===== src/rtl/mac_div_seq_if.sv =====
// Divider request/result bundle: master drives operands and start, slave returns results.
interface mac_div_seq_if #(
  parameter int WIDTH = 16
);
  logic             en;
  logic             start;
  logic [WIDTH-1:0] dividend;
  logic [WIDTH-1:0] divisor;
  logic             busy;
  logic             done;
  logic [WIDTH-1:0] quotient;
  logic [WIDTH-1:0] remainder;
  logic             div_by_zero;

  modport master (
    output en, start, dividend, divisor,
    input  busy, done, quotient, remainder, div_by_zero
  );

  modport slave (
    input  en, start, dividend, divisor,
    output busy, done, quotient, remainder, div_by_zero
  );
endinterface


===== src/rtl/mac_div_seq.sv =====
// Restoring unsigned divider, one quotient bit per enabled edge; done 1 cycle after the last step (immediately on /0).
// No backpressure: start is only taken in IDLE, and en=0 freezes every register including done.
module mac_div_seq #(
  parameter int WIDTH = 16,
  parameter int CNT_W = 5
) (
  input  logic         clk,
  input  logic         rst_n,
  mac_div_seq_if.slave bus
);

  typedef enum logic [1:0] {
    S_IDLE = 2'd0,
    S_CALC = 2'd1,
    S_DONE = 2'd2
  } state_t;

  state_t           r_state;
  logic [CNT_W-1:0] r_cnt;
  // Partial remainder stays below the divisor, so its top (sign) bit is always 0 and is not stored.
  logic [WIDTH-1:0] r_rem;
  logic [WIDTH-1:0] r_q;
  logic [WIDTH-1:0] r_d;
  logic             r_busy;
  logic             r_done;
  logic [WIDTH-1:0] r_quot;
  logic [WIDTH-1:0] r_remd;
  logic             r_dbz;

  logic [WIDTH:0]   w_s;
  logic [WIDTH:0]   w_t;
  logic             w_neg;
  logic [WIDTH-1:0] w_rem_nxt;
  logic [WIDTH-1:0] w_q_nxt;

  assign w_s       = {r_rem, r_q[WIDTH-1]};
  assign w_t       = w_s + {1'b1, ~r_d} + (WIDTH+1)'(1);
  assign w_neg     = w_t[WIDTH];
  assign w_rem_nxt = w_neg ? w_s[WIDTH-1:0] : w_t[WIDTH-1:0];
  assign w_q_nxt   = {r_q[WIDTH-2:0], ~w_neg};

  always_ff @(posedge clk or negedge rst_n) begin
    if (!rst_n) begin
      r_state <= S_IDLE;
      r_cnt   <= '0;
      r_rem   <= '0;
      r_q     <= '0;
      r_d     <= '0;
      r_busy  <= 1'b0;
      r_done  <= 1'b0;
      r_quot  <= '0;
      r_remd  <= '0;
      r_dbz   <= 1'b0;
    end else if (bus.en) begin
      case (r_state)
        S_IDLE: begin
          if (bus.start) begin
            r_q    <= bus.dividend;
            r_d    <= bus.divisor;
            r_rem  <= '0;
            r_cnt  <= '0;
            r_busy <= 1'b1;
            if (bus.divisor == '0) begin
              r_state <= S_DONE;
              r_done  <= 1'b1;
              r_quot  <= '1;
              r_remd  <= bus.dividend;
              r_dbz   <= 1'b1;
            end else begin
              r_state <= S_CALC;
            end
          end
        end
        S_CALC: begin
          r_q   <= w_q_nxt;
          r_rem <= w_rem_nxt;
          r_cnt <= r_cnt + CNT_W'(1);
          if (r_cnt == CNT_W'(WIDTH-1)) begin
            r_state <= S_DONE;
            r_done  <= 1'b1;
            r_quot  <= w_q_nxt;
            r_remd  <= w_rem_nxt;
            r_dbz   <= 1'b0;
          end
        end
        S_DONE: begin
          r_state <= S_IDLE;
          r_busy  <= 1'b0;
          r_done  <= 1'b0;
        end
        default: begin
          r_state <= S_IDLE;
          r_busy  <= 1'b0;
          r_done  <= 1'b0;
        end
      endcase
    end
  end

  assign bus.busy        = r_busy;
  assign bus.done        = r_done;
  assign bus.quotient    = r_quot;
  assign bus.remainder   = r_remd;
  assign bus.div_by_zero = r_dbz;

endmodule


===== src/flat_wrapper.sv =====
// flat-port wrapper written by rule: the top's interface ports become plain ports
module mac_div_seq_flat 
#(
  parameter int WIDTH = 16,
  parameter int CNT_W = 5
)
  (clk, rst_n, bus_en, bus_start, bus_dividend, bus_divisor, bus_busy, bus_done, bus_quotient, bus_remainder, bus_div_by_zero);
  mac_div_seq_if #(.WIDTH(WIDTH)) bus_i ();
  input  logic clk;
  input  logic rst_n;
  input wire logic [$bits(bus_i.en)-1:0] bus_en;
  input wire logic [$bits(bus_i.start)-1:0] bus_start;
  input wire logic [$bits(bus_i.dividend)-1:0] bus_dividend;
  input wire logic [$bits(bus_i.divisor)-1:0] bus_divisor;
  output wire logic [$bits(bus_i.busy)-1:0] bus_busy;
  output wire logic [$bits(bus_i.done)-1:0] bus_done;
  output wire logic [$bits(bus_i.quotient)-1:0] bus_quotient;
  output wire logic [$bits(bus_i.remainder)-1:0] bus_remainder;
  output wire logic [$bits(bus_i.div_by_zero)-1:0] bus_div_by_zero;
  assign bus_i.en = bus_en;
  assign bus_i.start = bus_start;
  assign bus_i.dividend = bus_dividend;
  assign bus_i.divisor = bus_divisor;
  assign bus_busy = bus_i.busy;
  assign bus_done = bus_i.done;
  assign bus_quotient = bus_i.quotient;
  assign bus_remainder = bus_i.remainder;
  assign bus_div_by_zero = bus_i.div_by_zero;
  mac_div_seq #(.WIDTH(WIDTH), .CNT_W(CNT_W)) u_core (.clk(clk), .rst_n(rst_n), .bus(bus_i));
endmodule

===== config.mk =====
export PLATFORM = asap7
export DESIGN_NAME = mac_div_seq_flat
export DESIGN_NICKNAME = d
export VERILOG_FILES = /design/src/rtl/mac_div_seq_if.sv /design/src/rtl/mac_div_seq.sv /design/src/flat_wrapper.sv
export SDC_FILE = /design/constraint.sdc
export NUM_CORES = 1
export LEC_CHECK = 0
export BUFFER_PORTS_ARGS = -buffer_cell BUFx2_ASAP7_75t_R
export CORE_ASPECT_RATIO = 1.1
export CORE_MARGIN = 1
export CORE_UTILIZATION = 50
export CORNER = BC
export DETAILED_ROUTE_END_ITERATION = 7
export GPL_TIMING_DRIVEN = 0
export HOLD_SLACK_MARGIN = 5.0
export MAX_ROUTING_LAYER = M5
export PLACE_DENSITY = 0.71
export SLEW_MARGIN = 20
export SYNTH_ARGS = -nofsm -noshare
export SYNTH_HDL_FRONTEND = slang
export SYNTH_SLANG_ARGS = --single-unit

===== constraint.sdc =====
# times in ps, capacitances in fF
create_clock -name clk -period 570 [get_ports clk]
set_input_delay 57 -clock clk [delete_from_list [all_inputs] [get_ports clk]]
set_output_delay 57 -clock clk [all_outputs]
set_load 1 [all_outputs]

==> results.md <==
* Status: finished clean
* Crit-path max cell delay at 46 ps
* N_diodes at 0
* CTS Sinks at 90
* Most used cell, CP: OA21x2
* P_sw at 0.8814 mW
* Buffers on Ports at 70
* CTS root buffer: BUFx4
* Setup WS post-layout at 254.1 ps
* CTS tree: done
* Most common cell after layout, fill and taps aside: BUFx2
* Gr usage total at between 10% and 20%
* Final Hold Vio Count at 0
* TritonCTS Buffers at 9
* Post-DP Area at 96.55 um2
* Worst path cell trace: INVx1 -> AND2x2 -> FAx1 -> MAJx2 -> OA211x2 -> OA21x2 -> OR3x2 -> NAND2x2 -> AO22x1 -> OA21x2
* Die X-Extent at 14.40 um
* Slew HR at 81.07%
* Fmax at 3.165 GHz
* CORE AREA at 166.9 um2
* Final Instance Area at 99.00 um2
* Fin Clk Skew at 4.147 ps
* WL/cell at 2.100 um
* Post-Place Worst Slack at 260.8 ps
* # DRC at 0
* Drt first pass iters at 4
* Share of cells above drive strength 1 at 34.59%
* Leak at 52.07 nW
* Period utilization at 55.43%
* Placer Congestion at around 0.65
* Final Non-Filler Cells at 869
* Fillers at 955
* Post-CTS Setup Bufs at 0
* Sw Share at 43.71%
* Slowest-stage cell, CP: DFFASRHQNx1
* I/O pin count at approximately 70
* CTS Hold Bufs at 0
* Seq pwr share at 26.4%
* Htree depth at 3
* Seq/Total Area, Yosys at 40.32%
* Max Cap Viol at 0
* CP Capture Type: register
* CP Max Fanout at 8
* Largest net degree at the start of global routing at 91
* VDD IR max at ~4.1 mV
* CTS max path bufs at 2
* Die footprint at 225.3 um2
* 1st-iter DRT viols at 169
* Most frequent cells in the layout: BUFx2, DFFASRHQNx1, TIEHIx1
* Cells after DPL at 850
* WS Path Type: register to register
* Height of the chip at 15.64 um
* Synth Instances at 591
* Starting Density at 50.69%
* CTS resizes at 0
* First-pass GRT wire length at just under 3 mm
* Final #Nets at ~800
* Post-synthesis cell type count at 47
* Syn Area/Cell at between 0.1 and 0.15 um2
* Synth-to-Final Area Change at 16.99%
* Gate power share at approximately 66%
* RSZ-0062 raised after global routing: no
* Skew-Pair Late Insertion Delay at 50 ps
* Final ANT Viol Nets at 0
* Post-Syn Area at 84.62 um2
* FP Rows at 50
* Vias/cell at 7.125
* Vias in the first global route at 5749
* GR Overflow Total at 0
* PwrDens at around 20000 nW/um2
* Tightest Hold Check Type: input port to register
* Synthesized flop and latch total at 90
* CP Data Required Time at 606 ps
* Crit start category: register
* Clk slew on worst S/H paths at 20 ps
* Synth warnings at 1
* Final count of pins violating max slew at 0
* Drt total wl at 1.825 mm
* Slew @ Worst Pin at 60.58 ps
* DR vias at 6192
* Core occupancy in the finished layout at roughly 59%
* Setup TNS at 0 ps
* DP HPWL at around 1.4 mm
* Internal Power at 1.135 mW
* CP arrival at 352 ps
* Clk pwr share at 7.4%
* Final min period at 315.9 ps
* Flop-to-flop setup slack at 254 ps
* # setup viols final at 0
[sequential cells by signal, summed over array words and instances (netlist names)]
signal / cells
u_core.bus.busy: 1
u_core.bus.div_by_zero: 1
u_core.bus.done: 1
u_core.bus.quotient: 16
u_core.bus.remainder: 16
u_core.r_cnt: 5
u_core.r_d: 16
u_core.r_q: 16
u_core.r_rem: 16
u_core.r_state: 2
[cell type report]
class                      count  area [um2]  share of cell area [%]
multi-input combinational    403       45.13                   45.58
sequential                    90       34.12                   34.46
buffer                        28       2.318                   2.342
tie                           90       3.937                   3.976
tap                          100       2.916                   2.946
timing repair buffer          73       5.832                   5.891
inverter                      69       3.018                   3.049
clock inverter                 3      0.2624                  0.2651
clock buffer                  13       1.473                   1.487
[layer usage]
| metal | GRT usage (%) | wire, um | vias to the layer above | share of wire, % |
|---|---|---|---|---|
| M7 | - | 0 | - | 0 |
| M6 | - | 0 | 0 | 0 |
| M5 | 2.591 | 45 | 0 | 2.5 |
| M4 | 1.921 | 143 | 51 | 7.8 |
| M3 | 20.96 | 935 | 384 | 51 |
| M2 | 23.20 | 699 | 3438 | 38 |
| M1 | - | - | 2319 | - |
[power by group through the flow]
stage                     combinational, mW  clock [mW]  sequential (mW)
after global routing                   1.39       0.157            0.542
after global placement                 1.31           0            0.540
final                                  1.33       0.149            0.533
after CTS                              1.33       0.150            0.534
after floorplan                        1.15           0            0.522
after detailed placement               1.32           0            0.541
[synth_stat cells (all sizes together)]
master     number  area (um2)
DFFASRHQN      90       34.12
INV            69       3.018
NAND2          44       3.907
AO21           42       3.674
AOI21          39       4.549
AND2           36       3.324
AND3           31       2.829
BUF            28       2.318
OA211          24       2.799
XNOR2          24       3.878
AOI22          20       2.916
OA21           16       1.633
AND4           14       1.473
OR3            14       1.254
OR4            14       1.458
AO22           13       1.720
NOR2           12       1.050
OR2            12       1.079
OAI21           8      0.9331
XOR2            7       1.123
OA22            6      0.8748
AO31            5       1.166
AO32            5      0.5978
OA31            4      0.8748
MAJ             3      0.3937
AO221           2      0.3062
AO222           2      0.3499
NOR3            2      0.3208
AOI211          1      0.1750
FA              1      0.2041
OAI22           1      0.1458
OR5             1      0.1166
TIEHI           1     0.04374
[worst max-delay path, delay by kind of cell, from the launching register on]
| kind | cells | cell delay (ps) |
|---|---|---|
| compound gates | 4 | 102 |
| simple gates | 3 | 77 |
| fa+ha+maj | 2 | 55 |
| flops | 1 | 46 |
| buf+inv | 1 | 20 |
[metrics by stage]
stage	total power [mW]	hold slack (ps)
2_1_floorplan	1.670	37.25
3_3_place_gp	1.854	38.58
3_5_place_dp	1.866	38.77
4_1_cts	2.012	15.67
5_1_grt	2.087	15.35
6_report	2.017	18.44
[path summary, 6_finish.rpt]
check                                         start  cells after the start                        to
hold reg to reg            u_core.bus.remainder[10]                      1  u_core.bus.remainder[10]
max in group asynchronous                     rst_n                      3          u_core.r_rem[12]
min in group asynchronous                     rst_n                      2   u_core.bus.remainder[3]
setup reg to reg                      u_core.r_d[0]                     10           u_core.r_rem[1]
setup / recovery                      u_core.r_d[0]                     10           u_core.r_rem[1]
hold / removal                       bus_divisor[6]                      2             u_core.r_d[6]
[cells by family after synthesis]
family          count (synthesis)  share of synthesized area, %
xor+xnor                       31                         5.910
buf+inv                        97                         6.306
simple gates                  180                         19.87
fa+ha+maj                       4                        0.7064
flops                          90                         40.32
other cells                     1                       0.05169
compound gates                188                         26.84
Note: power is estimated with default switching activity, not from simulation.
